## src/rtl/uart_mul_ctrl.sv

```systemverilog
// Sequencer between the UART byte stream and the multiplier: gathers two big-endian
// operands, pulses start, then streams the product back MSB-first with backpressure.
module uart_mul_ctrl #(
  parameter int WIDTH          = 32,
  parameter int TIMEOUT_CYCLES = 1000000
) (
  input  logic             clk_i,
  input  logic             rst_ni,
  input  logic [7:0]       rx_data_i,
  input  logic             rx_valid_i,
  output logic [7:0]       tx_data_o,
  output logic             tx_valid_o,
  input  logic             tx_ready_i,
  output logic [WIDTH-1:0] mul_a_o,
  output logic [WIDTH-1:0] mul_b_o,
  output logic             mul_start_o,
  input  logic             mul_done_i,
  input  logic [WIDTH-1:0] mul_result_i,
  output logic             busy_o,
  output logic             overrun_o,
  output logic             timeout_o
);

  localparam int N      = WIDTH / 8;
  localparam int CNT_W  = (N > 1) ? $clog2(N) : 1;
  localparam int IDLE_W = (TIMEOUT_CYCLES > 1) ? $clog2(TIMEOUT_CYCLES) : 1;
  localparam bit TO_EN  = (TIMEOUT_CYCLES != 0);
  localparam logic [CNT_W-1:0]  LAST      = CNT_W'(N - 1);
  localparam logic [IDLE_W-1:0] IDLE_LAST = IDLE_W'((TIMEOUT_CYCLES > 0) ? TIMEOUT_CYCLES - 1 : 0);

  typedef enum logic [1:0] {
    RX_A,
    RX_B,
    MUL,
    TX
  } state_t;

  state_t            state_q, state_d;
  logic [CNT_W-1:0]  cnt_q;
  logic [IDLE_W-1:0] idle_q;
  logic [WIDTH-1:0]  result_q;

  logic accept, drop, handshake, capture, idle_run, timeout_fire, last_byte;

  always_ff @(posedge clk_i or negedge rst_ni) begin
    if (!rst_ni) begin
      state_q <= RX_A;
    end else begin
      state_q <= state_d;
    end
  end

  // idle_q counts completed idle cycles, so the edge closing the TIMEOUT_CYCLES-th one fires
  always_comb begin
    state_d      = state_q;
    last_byte    = (cnt_q == LAST);
    accept       = rx_valid_i && ((state_q == RX_A) || (state_q == RX_B));
    drop         = rx_valid_i && ((state_q == MUL) || (state_q == TX));
    handshake    = (state_q == TX) && tx_ready_i;
    capture      = (state_q == MUL) && mul_done_i && !mul_start_o;
    idle_run     = ((state_q == RX_A) && (cnt_q != '0)) || (state_q == RX_B);
    timeout_fire = TO_EN && idle_run && !rx_valid_i && (idle_q == IDLE_LAST);

    case (state_q)
      RX_A: begin
        if (accept && last_byte) state_d = RX_B;
        else if (timeout_fire)   state_d = RX_A;
      end
      RX_B: begin
        if (accept && last_byte) state_d = MUL;
        else if (timeout_fire)   state_d = RX_A;
      end
      MUL: begin
        if (capture) state_d = TX;
      end
      TX: begin
        if (handshake && last_byte) state_d = RX_A;
      end
      default: state_d = RX_A;
    endcase
  end

  always_ff @(posedge clk_i or negedge rst_ni) begin
    if (!rst_ni) begin
      cnt_q       <= '0;
      idle_q      <= '0;
      result_q    <= '0;
      mul_a_o     <= '0;
      mul_b_o     <= '0;
      mul_start_o <= 1'b0;
      overrun_o   <= 1'b0;
      timeout_o   <= 1'b0;
    end else begin
      mul_start_o <= (state_q == RX_B) && accept && last_byte;
      overrun_o   <= drop;
      timeout_o   <= timeout_fire;

      if (accept && (state_q == RX_A)) mul_a_o <= (mul_a_o << 8) | WIDTH'(rx_data_i);
      if (accept && (state_q == RX_B)) mul_b_o <= (mul_b_o << 8) | WIDTH'(rx_data_i);

      if (accept || handshake) begin
        cnt_q <= last_byte ? '0 : cnt_q + CNT_W'(1);
      end else if (timeout_fire || capture) begin
        cnt_q <= '0;
      end

      if (TO_EN && idle_run && !accept && !timeout_fire) begin
        idle_q <= idle_q + IDLE_W'(1);
      end else begin
        idle_q <= '0;
      end

      if (capture) begin
        result_q <= mul_result_i;
      end else if (handshake) begin
        result_q <= result_q << 8;
      end
    end
  end

  assign tx_data_o  = result_q[WIDTH-1 -: 8];
  assign tx_valid_o = (state_q == TX);
  assign busy_o     = (state_q == MUL) || (state_q == TX);

endmodule
```

## config.mk

```make
export PLATFORM = asap7
export DESIGN_NAME = uart_mul_ctrl
export DESIGN_NICKNAME = d
export VERILOG_FILES = /design/src/rtl/uart_mul_ctrl.sv
export SDC_FILE = /design/constraint.sdc
export NUM_CORES = 1
export LEC_CHECK = 0
export BUFFER_PORTS_ARGS = -buffer_cell BUFx2_ASAP7_75t_R
export CAP_MARGIN = 5
export CORE_MARGIN = 1.5
export CORE_UTILIZATION = 60
export CORNER = TC
export CTS_BUF_LIST = BUFx4_ASAP7_75t_R
export CTS_CLUSTER_DIAMETER = 50
export CTS_CLUSTER_SIZE = 10
export DETAILED_ROUTE_END_ITERATION = 7
export GPL_ROUTABILITY_DRIVEN = 0
export PLACE_DENSITY = 0.89
export SETUP_SLACK_MARGIN = 40.0
export SLEW_MARGIN = 20
export SYNTH_ARGS = -nofsm -noshare
export SYNTH_HDL_FRONTEND = slang
export SYNTH_SLANG_ARGS = --single-unit
```

## constraint.sdc

```tcl
# times in ps, capacitances in fF
create_clock -name clk_i -period 762 [get_ports clk_i]
set_input_delay 0 -clock clk_i [delete_from_list [all_inputs] [get_ports clk_i]]
set_output_delay 0 -clock clk_i [all_outputs]
set_load 1 [all_outputs]
```

; Yosys cells after proc, flatten, opt, wreduce, memory -nomap -nowiden
; Index checks and enable logic that the tools add are counted.
[totals]
regBits = 123
input_bits = 45
wordCells = 61
[classes]
addsub = 2
eq_ne = 7
n_mux = 12
bitwise = 2
n_reduce_logical = 29
[ops]
columns = cell, n
row1 = 2-to-1 mux 32 bit, 2
row2 = bitwise OR 32 x 8 -> 32 bit, 2
row3 = "adder 20 x 1 -> 20 bit, second input constant", 1
row4 = "== test 20 bit, second input constant", 1
row5 = 2-to-1 mux 20 bit, 1
row6 = 2-to-1 mux 2 bit, 8
row7 = logical AND 1 bit, 15
row8 = case mux 2 bit (4 select lines), 1
row9 = "== test 2 bit, second input constant", 3
row10 = nonzero test 2 bit, 3
row11 = logical OR 1 bit, 5
row12 = zero test 1 bit, 4
row13 = "adder 2 x 1 -> 2 bit, second input constant", 1
row14 = "== test 2 x 1 -> 1 bit, second input constant", 1
row15 = zero test 2 bit, 1
row16 = "!= test 2 x 1 -> 1 bit, second input constant", 1
row17 = "!= test 2 bit, second input constant", 1
row18 = AND reduction 2 bit, 1

; Logic depth before layout (Yosys ltp)
; Gate-level depths: netlist of the first run.
[logic_depth]
ltp_word = 8
mapped_depth = 8

; Worst setup path before layout of the first run
; No wires, ideal clock.
[synth_timing]
kind = reg-to-reg
start = reg idle_q[0]
end = reg idle_q[17]
setup_ps = 19.9
arrival_time_ps = 298.0
required_ps = 742.1
path_slack_ps = 444.1
path_stages_with_launch = 7
n_path_buf = 1
synth_period_minus_slack_ps = 317.9
cell_sequence = DFFASRHQNx1 -> OR5x1 -> OR4x1 -> BUFx6f -> OR4x1 -> OAI21x1 -> AND3x2
[synth_via]
elab_chain_cells = 5
word_cells_on_any_way = 6
classes_between = add/sub: 1 / eq/ne: 1 / mux: 1 / reduce/logical: 3
[synth_lines]
columns = item, line_no
row1 = "start, declared", 40  ; logic [IDLE_W-1:0] idle_q;
row2 = "start signal, assigned", 108  ; idle_q <= idle_q + IDLE_W'(1);
row3 = branches (longest 4 deep; another with adder 20 x 1 -> 20 bit), n/a
row4 = 2-to-1 mux 20 bit *, 107  ; if (TO_EN && idle_run && !accept && !timeout_fire) begin
; Mark *: on every way between the ends.
; A chain may end at the register's enable or synchronous reset.

; Final worst setup path of the first run
[layout_timing]
start = reg state_q[1]
end = reg mul_b_o[2]
[layout_via]
elab_chain_cells = 4
word_cells_on_any_way = 5
classes_between = eq/ne: 1 / reduce/logical: 4
[layout_lines]
columns = item, line_no
row1 = "start, declared", 38  ; state_t state_q, state_d;
row2 = "start signal, assigned", 49  ; state_q <= state_d;
row3 = == test 2 x 1 -> 1 bit / zero test 2 bit (equally long branches), "57, 99"
row4 = logical OR 1 bit, 57  ; accept = rx_valid_i && ((state_q == RX_A) || (state_q == RX_B));
row5 = logical AND 1 bit, 57
row6 = logical AND 1 bit *, 99  ; if (accept && (state_q == RX_B)) mul_b_o <= (mul_b_o << 8) | WIDTH'(rx_data_i);
row7 = "end signal, assigned", 99
row8 = "end, declared", 15  ; output logic [WIDTH-1:0] mul_b_o,
; Mark *: on every way between the ends. The rest lies on a longest branch, timed or not.

==> reports/metrics.json, run 1 <==
{
  "row_count": 42,
  "synth_simple_gate_area_share_pct": 16.70,
  "cts_buffers": 17,
  "total_via_count_after_detailed_routing": 6791,
  "detail_route.iter0.violations": 221,
  "ctsHoldBuffers": 146,
  "syn-mean-instance-area_um2": 0.1488,
  "diodes": 0,
  "cts_resized": 0,
  "final-seq-area_um2": 46.63,
  "detail_route.first_pass.iterations": 6,
  "finalSetupViolCount": 0,
  "min-delay-path-class": "input port to flop",
  "timing.critical_path.required_ps": 828,
  "final.period_utilization_pct": 59.30,
  "postSynthCellCount": 554,
  "area_growth_syn_to_layout_pct": 34.99,
  "detailed_place.area_um2": 96.43,
  "drv_slew": 0,
  "first_pass_grt_wire_length_um": 3154,
  "tritoncts": "done",
  "crit_fanout": 33,
  "hold_depth": 4,
  "worst_path_slowest_cell": "NOR2x1",
  "cts_num_sinks": 123,
  "ctsRootBufferMaster": "BUFx4",
  "nFillCells": 509,
  "critPathLaunchType": "flop",
  "synth_cell_types": 31,
  "post-place-ws_ps": 272.4,
  "syn-cell-area_um2": 82.42,
  "fmax_mhz": 2213,
  "post-cts-setup-buffer-count": 0,
  "worst_slew_pin_slew_ps": 232.6,
  "grt_start_max_net_pins": 67,
  "power.density_cell_area_nw_per_um2": 7335,
  "layout-drive-gt1-share_pct": 42.66,
  "initial_utilization_pct": 62.31,
  "synth_comb_area_leader": "simple AND/OR/NAND/NOR gates",
  "port_buffers": 121,
  "fin_crit_ps": 451.9,
  "m3_wirelength_um": 1122,
  "yosys_most_used_dff": "DFFASRHQNx1",
  "dieArea_um2": 216.7,
  "timing_worst_setup_path_type": "flop to flop",
  "endpoint_kind": "flop",
  "vias_per_cell": 6.587,
  "wl_m4_um": 262,
  "fin_worst_skew_ps": 4.753,
  "synth_adder_area_share_pct": 0,
  "share_of_the_synthesized_area_in_compound_gates_ao_oa_aoi_oai_pct": 16.70,
  "synth-xor-area-share_pct": 0.7960,
  "rsz0062_at_grt": "false",
  "yosys_warnings": 1,
  "ys_ff_latch": 123,
  "htreeDepth": 4,
  "asyncSetResetFlopFracSynth_pct": 100.0,
  "path_clk_slew_ps": 20,
  "timing.final.hold_violations": 0,
  "irDropWorstVdd_mv": 3.293,
  "status": "finished clean",
  "pin_count": 122,
  "floorplan.die.width_um": 14.72,
  "worstPathCellList": "NAND2x1 -> NOR2x1 -> AND2x2 -> BUFx2 -> AO21x1",
  "finalWorstSetupSlack_ps": 310.1,
  "max-clock-path-buffers": 2,
  "ant_nets": 0,
  "dp.final_hpwl_um": 1153,
  "detail_route.wirelength.m2_um": 591,
  "core_area_um2": 132.3,
  "routed_wl_um": 2065,
  "grt-ovfl-total": 0,
  "synth-seq-area-share_pct": 56.57,
  "multi_input_comb_area_um2": 28.18,
  "mostFrequentLayoutCell": "BUFx2",
  "crit_path_max_incr_delay_ps": 145,
  "maximum_capacitance_violations": 0,
  "floorplan.die.height_um": 14.72,
  "setup_tns_ps": 0,
  "critPathArrivalTime_ps": 518,
  "wl_per_cell_um": 2.003,
  "first_global_vias": 6300,
  "clock_latency_ps": 73,
  "p_leak_uw": 0.07646,
  "finish.net_count": 982,
  "grt_util_all_layers_pct": 11.41,
  "worstRegToRegCells": 5,
  "slew-limit-headroom_pct": 27.31,
  "design_area_um2": 111.3,
  "mostFrequentLayoutCells": "BUFx2 (270), DFFASRHQNx1 (123), TIEHIx1 (123)",
  "drcViolationCount": 0
}
==> final cells by class <==
cell class	count	area share, %
Inverter	109	4.298
Multi-Input combinational cell	284	25.33
Clock buffer	22	2.018
Sequential cell	123	41.91
Timing Repair Buffer	279	19.03
Tie cell	123	4.836
Clock inverter	7	0.3800
Tap cell	84	2.202
==> Yosys cell counts (all sizes together) (7+ instances only) <==
cell / number / area, um2
AND2: 23 / 2.012
AND3: 19 / 1.691
AO21: 29 / 2.537
AO22: 10 / 1.312
AO32: 11 / 1.283
AOI22: 7 / 1.021
BUF: 37 / 2.785
DFFASRHQN: 123 / 46.63
INV: 109 / 4.782
NAND2: 37 / 3.237
NOR2: 13 / 1.137
OA21: 58 / 5.919
OR2: 9 / 0.7873
OR3: 38 / 3.324
==> cells by family (layout without fill, tap and decap cells) <==
kind of cell | Yosys count | count (layout)
other | 1 | 123
buffers and inverters | 146 | 417
xor gates and xnor gates | 4 | 4
and+or+nand+nor | 153 | 153
DFF | 123 | 123
AOI/OAI and AO/OA | 127 | 127
==> critical path: cells and delay by family, from the launching register on <==
kind / cells / cell delay, ps
buf+inv: 1 / 21
compound gates: 1 / 22
simple gates: 3 / 309
flops: 1 / 90
==> through the flow <==
| step | hold slack [ps] | utilization, % | std cells | total power (uW) |
|---|---|---|---|---|
| 3_5_place_dp | 25.63 | 72.91 | 846 | 655.0 |
| 3_3_place_gp | 25.32 | 72.91 | 846 | 649.4 |
| 4_1_cts | 1.376 | 82.97 | 1021 | 796.8 |
| 5_1_grt | 1.833 | 84.12 | 1031 | 843.6 |
| 2_1_floorplan | -21.16 | - | 676 | 572.2 |
| 6_report | 7.029 | 84.12 | 1031 | 816.1 |
==> per-layer routing <==
layer	vias up	track usage [%]	part of all wire (%)
M1	2430	-	-
M6	0	0	0
M7	-	0	0
M3	661	25.45	54
M4	103	3.450	13
M5	0	3.731	4.3
M2	3597	22.90	29
==> power breakdown <==
| group | switching, uW | internal [uW] |
|---|---|---|
| combinational | 181 | 188 |
| clock | 65.5 | 53.5 |
| sequential | 43.2 | 285 |
==> registers in the layout, indices dropped and copies added, names as in the netlist <==
signal / cells
result_q: 32
state_q: 2
overrun_o: 1
mul_a_o: 32
cnt_q: 2
mul_b_o: 32
timeout_o: 1
mul_start_o: 1
idle_q: 20
==> worst paths after layout <==
kind                                               from                  endpoint  slack (ps)
worst max register to register   state_q[1]$_DFFE_PN0P_    mul_b_o[2]$_DFFE_PN0P_         310
max in group asynchronous                        rst_ni  result_q[12]$_DFFE_PN0P_         641
worst min-delay path                         mul_done_i   result_q[1]$_DFFE_PN0P_           7
worst min register to register  mul_a_o[12]$_DFFE_PN0P_   mul_a_o[20]$_DFFE_PN0P_          67
worst max-delay path             state_q[1]$_DFFE_PN0P_    mul_b_o[2]$_DFFE_PN0P_         310
min in group asynchronous                        rst_ni   mul_b_o[18]$_DFFE_PN0P_          19
Power figures use the tool's default switching activity.
==> run 2: changes to the inputs <==
--- a/config.mk
+++ b/config.mk
@@ -5,17 +5,18 @@
 export SDC_FILE = /design/constraint.sdc
 export NUM_CORES = 1
 export LEC_CHECK = 0
+export ABC_AREA = 1
 export BUFFER_PORTS_ARGS = -buffer_cell BUFx2_ASAP7_75t_R
 export CAP_MARGIN = 5
 export CORE_MARGIN = 1.5
-export CORE_UTILIZATION = 60
+export CORE_UTILIZATION = 58
 export CORNER = TC
 export CTS_BUF_LIST = BUFx4_ASAP7_75t_R
 export CTS_CLUSTER_DIAMETER = 50
 export CTS_CLUSTER_SIZE = 10
 export DETAILED_ROUTE_END_ITERATION = 7
 export GPL_ROUTABILITY_DRIVEN = 0
-export PLACE_DENSITY = 0.89
+export PLACE_DENSITY = 0.86
 export SETUP_SLACK_MARGIN = 40.0
 export SLEW_MARGIN = 20
 export SYNTH_ARGS = -nofsm -noshare
==> constraint.sdc (replaced) <==
# times in ps, capacitances in fF
create_clock -name clk_i -period 440 [get_ports clk_i]
set_input_delay 0 -clock clk_i [delete_from_list [all_inputs] [get_ports clk_i]]
set_output_delay 0 -clock clk_i [all_outputs]
set_load 1 [all_outputs]
==> run 2 against run 1 <==
  * Routed wire length up 4.7%
  * Clock power up 87%
  * Non-clock buffer count up 19
  * Core utilization down 4.7 points
  * Via count up 5.4%
  * Synthesized area up 9.2%
  * Critical path type unchanged
  * Register-to-register slack worse by 210 ps
  * Largest cell class unchanged
  * Sequential power up 73%
  * Sequential share of layout area down 3.0 points
  * Final area up 7.7%
  * Critical path depth unchanged
==> reports/metrics.json, run 2 <==
{
  "final-seq-area_um2": 46.63,
  "synth_top_cell_area_share_pct": 51.81,
  "cts_buffers": 17,
  "mostFrequentLayoutCell": "BUFx2",
  "cp_num_buf_inv": 1,
  "syn-mean-instance-area_um2": 0.1447,
  "floorplan.die.height_um": 15.46,
  "grt_util_all_layers_pct": 10.78,
  "crit_path_max_incr_delay_ps": 107,
  "critPathArrivalTime_ps": 400,
  "fmax_mhz": 2933,
  "layout.core_utilization_pct": 79.43,
  "htreeDepth": 4,
  "postSynthCellCount": 622,
  "largest_registers": "mul_a_o x32, mul_b_o x32, result_q x32",
  "yosys_warnings": 1,
  "final.period_utilization_pct": 77.50,
  "drcViolationCount": 0,
  "floorplan.die.width_um": 15.46,
  "layout-drive-gt1-share_pct": 37.00,
  "maximum_capacitance_violations": 0,
  "fin_crit_ps": 341.0,
  "ys_ff_latch": 123,
  "finalSetupViolCount": 0,
  "synth_cell_types": 35,
  "detail_route.wirelength.m2_um": 645,
  "rsz0062_at_grt": "false",
  "setup_tns_ps": 0,
  "critical_path_cell_count": 5,
  "fin_worst_skew_ps": 6.291,
  "timing.critical_path.required_ps": 499,
  "ant_nets": 0,
  "post_synth_most_frequent_cells": "INVx1 (125), DFFASRHQNx1 (123), NOR2x1 (103), AO21x1 (85)",
  "asyncSetResetFlopFracSynth_pct": 100.0,
  "grt_start_max_net_pins": 70,
  "first_global_vias": 6735,
  "total_via_count_after_detailed_routing": 7161,
  "slew-limit-headroom_pct": 53.59,
  "vias_per_cell": 6.365,
  "reg2reg_setup_slack_ps": 99,
  "row_count": 45,
  "cp_common_cell": "NOR2x2",
  "timing_worst_setup_path_type": "flop to flop",
  "post-cts-setup-buffer-count": 0,
  "dieArea_um2": 238.9,
  "r2r-end": "result_q[5]$_DFFE_PN0P_",
  "dp.final_hpwl_um": 1245,
  "detail_route.first_pass.iterations": 4,
  "timing.final.hold_violations": 0,
  "core_area_um2": 150.9,
  "worst_slew_pin_slew_ps": 148.5,
  "synth_largest_area_cell": "DFFASRHQNx1",
  "syn-cell-area_um2": 90.00,
  "pin_count": 122,
  "p_leak_uw": 0.07985,
  "clock_latency_ps": 76,
  "m3_wirelength_um": 1159,
  "port_buffers": 121,
  "grt-ovfl-total": 0,
  "critPathTopFamily": "simple AND/OR/NAND/NOR gates",
  "status": "finished clean",
  "final.hold.worst_slack_ps": 7.053,
  "drv_slew": 0,
  "ctsRootBufferMaster": "BUFx4",
  "worstRegToRegCells": 5,
  "mostFrequentLayoutCells": "BUFx2 (289), INVx1 (125), DFFASRHQNx1 (123), TIEHIx1 (123), NOR2x1 (103)",
  "power.density_cell_area_nw_per_um2": 11710,
  "yosys_most_used_dff": "DFFASRHQNx1",
  "cts_num_sinks": 123,
  "area_growth_syn_to_layout_pct": 33.18,
  "yosys.cell_count.top_type": "INVx1",
  "irDropWorstVdd_mv": 3.528,
  "setup.worst_path.end": "result_q[5]$_DFFE_PN0P_",
  "critPathLaunchType": "flop",
  "first_pass_grt_wire_length_um": 3344,
  "detail_route.iter0.violations": 212,
  "max-clock-path-buffers": 2,
  "synth-seq-area-share_pct": 51.81,
  "multi_input_comb_area_um2": 34.18,
  "wl_per_cell_um": 1.922,
  "worst_path_slowest_cell": "DFFASRHQNx1",
  "worstPathCellList": "NOR2x2 -> AND3x4 -> NOR2x2 -> AO22x1 -> BUFx2",
  "tritoncts": "done",
  "diodes": 0,
  "finish.net_count": 1067,
  "path_clk_slew_ps": 25,
  "synth_area_leaders": "DFFASRHQNx1 (52%), NOR2x1 (10%), AO21x1 (8.3%)",
  "startpoint": "state_q[1]$_DFFE_PN0P_",
  "min-delay-path-class": "input port to asynchronous set/reset pin",
  "initial_utilization_pct": 59.64,
  "routed_wl_um": 2162,
  "crit_fanout": 34,
  "nFillCells": 561,
  "endpoint_kind": "flop",
  "regToRegStartpoint": "state_q[1]$_DFFE_PN0P_",
  "wl_m4_um": 245
}
==> run 2: changes by cell type in the layout (fill, tap and decap cells not counted), moves of 10 or more <==
| cell | change |
|---|---|
| AND2x2 | -18 |
| AND3x1 | -14 |
| AO21x1 | +56 |
| AO22x1 | +17 |
| AO32x1 | -11 |
| AOI21x1 | +11 |
| BUFx2 | +19 |
| INVx1 | +17 |
| NAND2x1 | -10 |
| NOR2x1 | +90 |
| NOR2x2 | +16 |
| OA21x2 | -57 |
| OR3x1 | -32 |
==> run 2: what timing repair did <==
action                    4_1_cts  5_1_grt
resized for setup               0        0
hold buffers                  167        2
hold endpoints to repair      108        4
==> run 2: power by group <==
part	total [uW]	switching (uW)	internal (uW)
Combinational	614	312	302
Clock	223	138	84.4
Sequential	566	96.8	470
==> run 2: cell type report <==
class / instances / area share [%]
clock buffer: 17 / 1.448
clock inverter: 15 / 1.046
inverter: 128 / 4.744
multi-input combinational: 331 / 28.51
sequential: 123 / 38.90
tap: 90 / 2.190
tie: 123 / 4.489
timing repair buffer: 298 / 18.67
==> run 2: worst min-delay path by stage <==
stage                startpoint                  endpoint  slack (ps)  cells after the start
4_1_cts        mul_result_i[12]  result_q[12]$_DFFE_PN0P_           6                      6
3_5_place_dp    mul_result_i[1]   result_q[1]$_DFFE_PN0P_          26                      2
2_1_floorplan            rst_ni      cnt_q[0]$_DFFE_PN0P_         -21                      0
3_3_place_gp    mul_result_i[2]   result_q[2]$_DFFE_PN0P_          25                      2
6_report                 rst_ni   mul_b_o[28]$_DFFE_PN0P_           7                      7
5_1_grt        mul_result_i[11]  result_q[11]$_DFFE_PN0P_           5                      6
==> run 2: worst register-to-register path: stages (launching register included) <==
cell,delay (ps)
DFFASRHQNx1,107
NOR2x2,33
AND3x4,50
NOR2x2,70
AO22x1,45
BUFx2,20
==> run 2: per-stage QoR <==
step / worst slack [ps] / instances / area (um2) / total power, uW
6_report: 99.01 / 1125 / 119.9 / 1403
5_1_grt: 92.22 / 1125 / 119.9 / 1452
4_1_cts: 108.5 / 1121 / 119.1 / 1383
3_5_place_dp: 112.8 / 922 / 103.9 / 1110
3_3_place_gp: 122.9 / 922 / 103.9 / 1096
2_1_floorplan: 190.5 / 744 / 95.34 / 971.2
==> run 2: cells by family after synthesis <==
kind of cell,count (synthesis),synth area share [%]
and+or+nand+nor,178,19.52
buffers and inverters,167,10.17
AOI/OAI and AO/OA,139,15.96
DFF,123,51.81
xor gates and xnor gates,14,2.495
other,1,0.04860
==> run 2: per-layer routing <==
layer	up-vias	share of wire, %	global-route usage (%)
M1	2583	-	-
M2	3846	30	21.11
M3	605	54	23.45
M4	125	11	3.264
M5	2	5.1	4.724
M6	0	0	0
M7	-	0	0
==> run 3: changes to the inputs <==
--- a/config.mk
+++ b/config.mk
@@ -5,18 +5,18 @@
 export SDC_FILE = /design/constraint.sdc
 export NUM_CORES = 1
 export LEC_CHECK = 0
-export ABC_AREA = 1
+export ABC_AREA = 0
 export BUFFER_PORTS_ARGS = -buffer_cell BUFx2_ASAP7_75t_R
 export CAP_MARGIN = 5
 export CORE_MARGIN = 1.5
-export CORE_UTILIZATION = 58
+export CORE_UTILIZATION = 52
 export CORNER = TC
 export CTS_BUF_LIST = BUFx4_ASAP7_75t_R
 export CTS_CLUSTER_DIAMETER = 50
 export CTS_CLUSTER_SIZE = 10
 export DETAILED_ROUTE_END_ITERATION = 7
 export GPL_ROUTABILITY_DRIVEN = 0
-export PLACE_DENSITY = 0.86
+export PLACE_DENSITY = 0.83
 export SETUP_SLACK_MARGIN = 40.0
 export SLEW_MARGIN = 20
 export SYNTH_ARGS = -nofsm -noshare
==> constraint.sdc (replaced) <==
# times in ps, capacitances in fF
create_clock -name clk_i -period 290 [get_ports clk_i]
set_input_delay 0 -clock clk_i [delete_from_list [all_inputs] [get_ports clk_i]]
set_output_delay 0 -clock clk_i [all_outputs]
set_load 1 [all_outputs]
==> run 3 against run 2 <==
  * The run now ends with setup timing unresolved
  * Combinational power increased by 60%
  * Clock skew decreased by 0.54 ps
  * Global-route usage about the same
  * Core utilization decreased by 5.6 points
  * Register-to-register slack got worse by 100 ps
  * Via count decreased by 0.74%
  * Routed wire length increased by 0.19%
  * Worst hold slack got worse by 1.9 ps
  * Clock power increased by 48%
==> reports/metrics.json, run 3 (synthesis gave the netlist of run 1 again) <==
{
  "ctsRootBufferMaster": "BUFx4",
  "min-delay-path-class": "input port to flop",
  "timing_worst_setup_path_type": "flop to flop",
  "power.density_cell_area_nw_per_um2": 18750,
  "cts_buffers": 17,
  "finalSetupViolCount": 3,
  "detail_route.first_pass.iterations": 4,
  "diodes": 0,
  "p_leak_uw": 0.08270,
  "dieArea_um2": 243.0,
  "core_area_um2": 155.6,
  "crit_path_max_incr_delay_ps": 62,
  "worstPathCellList": "OR5x1 -> BUFx3 -> BUFx6f -> OR3x1 -> BUFx3 -> OR2x2 -> NAND2x1 -> AND3x1",
  "grt_start_max_net_pins": 57,
  "vias_per_cell": 6.637,
  "clock_latency_ps": 75,
  "routed_wl_um": 2166,
  "largest_registers": "mul_a_o x32, mul_b_o x32, result_q x32",
  "first_pass_grt_wire_length_um": 3382,
  "slew-limit-headroom_pct": 36.56,
  "floorplan.die.height_um": 15.59,
  "finish.net_count": 1011,
  "path_clk_slew_ps": 24,
  "setup_tns_ps": -6.831,
  "mostFrequentLayoutCells": "BUFx2 (267), DFFASRHQNx1 (123), TIEHIx1 (123)",
  "post_layout_nonfiller_instances": 1071,
  "ant_nets": 0,
  "endpoint_kind": "flop",
  "critPathLaunchType": "flop",
  "final.period_utilization_pct": 101.1,
  "mostFrequentLayoutCell": "BUFx2",
  "port_buffers": 121,
  "timing.critical_path.required_ps": 346,
  "worst_path_slowest_cell": "DFFASRHQNx1",
  "crit_fanout": 4,
  "finalWorstSetupSlack_ps": -3.274,
  "detail_route.iter0.violations": 316,
  "critPathArrivalTime_ps": 349,
  "max-clock-path-buffers": 2,
  "layout-drive-gt1-share_pct": 44.84,
  "initial_utilization_pct": 52.97,
  "total_via_count_after_detailed_routing": 7108,
  "post-place-ws_ps": 3.343,
  "timing.final.hold_violations": 0,
  "critPathTopFamily": "simple AND/OR/NAND/NOR gates",
  "rsz0062_at_grt": "true",
  "wl_per_cell_um": 2.022,
  "status": "finished with violations",
  "drcViolationCount": 0,
  "irDropWorstVdd_mv": 4.844,
  "tritoncts": "done",
  "fin_worst_skew_ps": 5.748,
  "cp_common_cell": "BUFx3",
  "first_global_vias": 6611,
  "dp.final_hpwl_um": 1225,
  "grt-ovfl-total": 0,
  "placed_cells": 877,
  "worst_slew_pin_slew_ps": 203.0,
  "fin_crit_ps": 293.3,
  "fmax_mhz": 3410,
  "cts_num_sinks": 123,
  "maximum_capacitance_violations": 0,
  "cp_num_buf_inv": 3,
  "grt_util_all_layers_pct": 10.82,
  "pin_count": 122,
  "failed_checks": "setup timing",
  "htreeDepth": 4,
  "drv_slew": 0,
  "row_count": 46,
  "area_growth_syn_to_layout_pct": 39.32,
  "floorplan.die.width_um": 15.59
}
run 3: changes by cell type in the layout (fill, tap and decap cells not counted), sizes merged, moves of 11 or more:
cell	change
AO21	-57
OR3	+32
AND3	+15
AND2	+16
AOI21	-11
AO22	-22
NOR2	-105
INV	-21
AO32	+11
OA21	+59
run 3: path summary, 6_finish.rpt:
path / startpoint / endpoint / slack [ps] / cells past startpoint
worst max register to register: idle_q[4]$_DFF_PN0_ / idle_q[8]$_DFF_PN0_ / -3 / 8
max in group asynchronous: rst_ni / mul_a_o[25]$_DFFE_PN0P_ / 219 / 5
worst min register to register: mul_a_o[23]$_DFFE_PN0P_ / mul_a_o[31]$_DFFE_PN0P_ / 64 / 2
min in group asynchronous: rst_ni / mul_a_o[9]$_DFFE_PN0P_ / 10 / 6
worst max-delay path: idle_q[4]$_DFF_PN0_ / idle_q[8]$_DFF_PN0_ / -3 / 8
worst min-delay path: rx_valid_i / mul_start_o$_DFF_PN0_ / 5 / 5
run 3: layout make-up:
class	instances	area (um2)
Fill cell	664	40.77
Clock inverter	13	0.9623
Sequential cell	123	46.63
Tie cell	123	5.380
Tap cell	92	2.683
Clock buffer	19	1.939
Timing Repair Buffer	305	23.55
Multi-Input combinational cell	287	28.87
Inverter	109	4.826
run 3: repair_timing:
action,in CTS,in global routing
endpoints found under the hold margin,100,14
resized for setup,3,12
setup buffers,11,1
hold buffers,145,2
pin swaps,7,13
setup endpoints to repair,110,55
cloned,3,0
run 3: per-stage QoR:
step,utilization (%),hold WS [ps],instance area (um2),power [uW]
floorplan,-,-21.16,88.12,1515
global placement,63.79,25.41,99.26,1737
detailed placement,63.79,25.21,99.26,1754
CTS,73.35,0.3451,114.1,2126
global route,73.80,1.752,114.8,2228
finish,73.80,5.111,114.8,2153
run 3: routing by layer:
layer / vias up / wire length [um] / GRT usage, %
M7: - / 0 / 0
M3: 762 / 1136 / 23.67
M1: 2496 / - / -
M6: 0 / 0 / 0
M2: 3738 / 622 / 21.86
M5: 0 / 111 / 3.785
M4: 112 / 295 / 3.351
run 3: worst min-delay path: cells and delay by family:
| kind | cells | cell delay (ps) |
|---|---|---|
| buffers and inverters | 2 | 40 |
| and+or+nand+nor | 3 | 54 |
run 3: power breakdown:
| group | total (uW) | leakage [uW] | switching [uW] | internal (uW) |
|---|---|---|---|---|
| logic | 980 | 0.0582 | 489 | 491 |
| registers | 843 | 0.0212 | 95.0 | 748 |
| clock network | 329 | 0.00329 | 196 | 133 |
| total | 2150 | 0.0827 | 780 | 1370 |
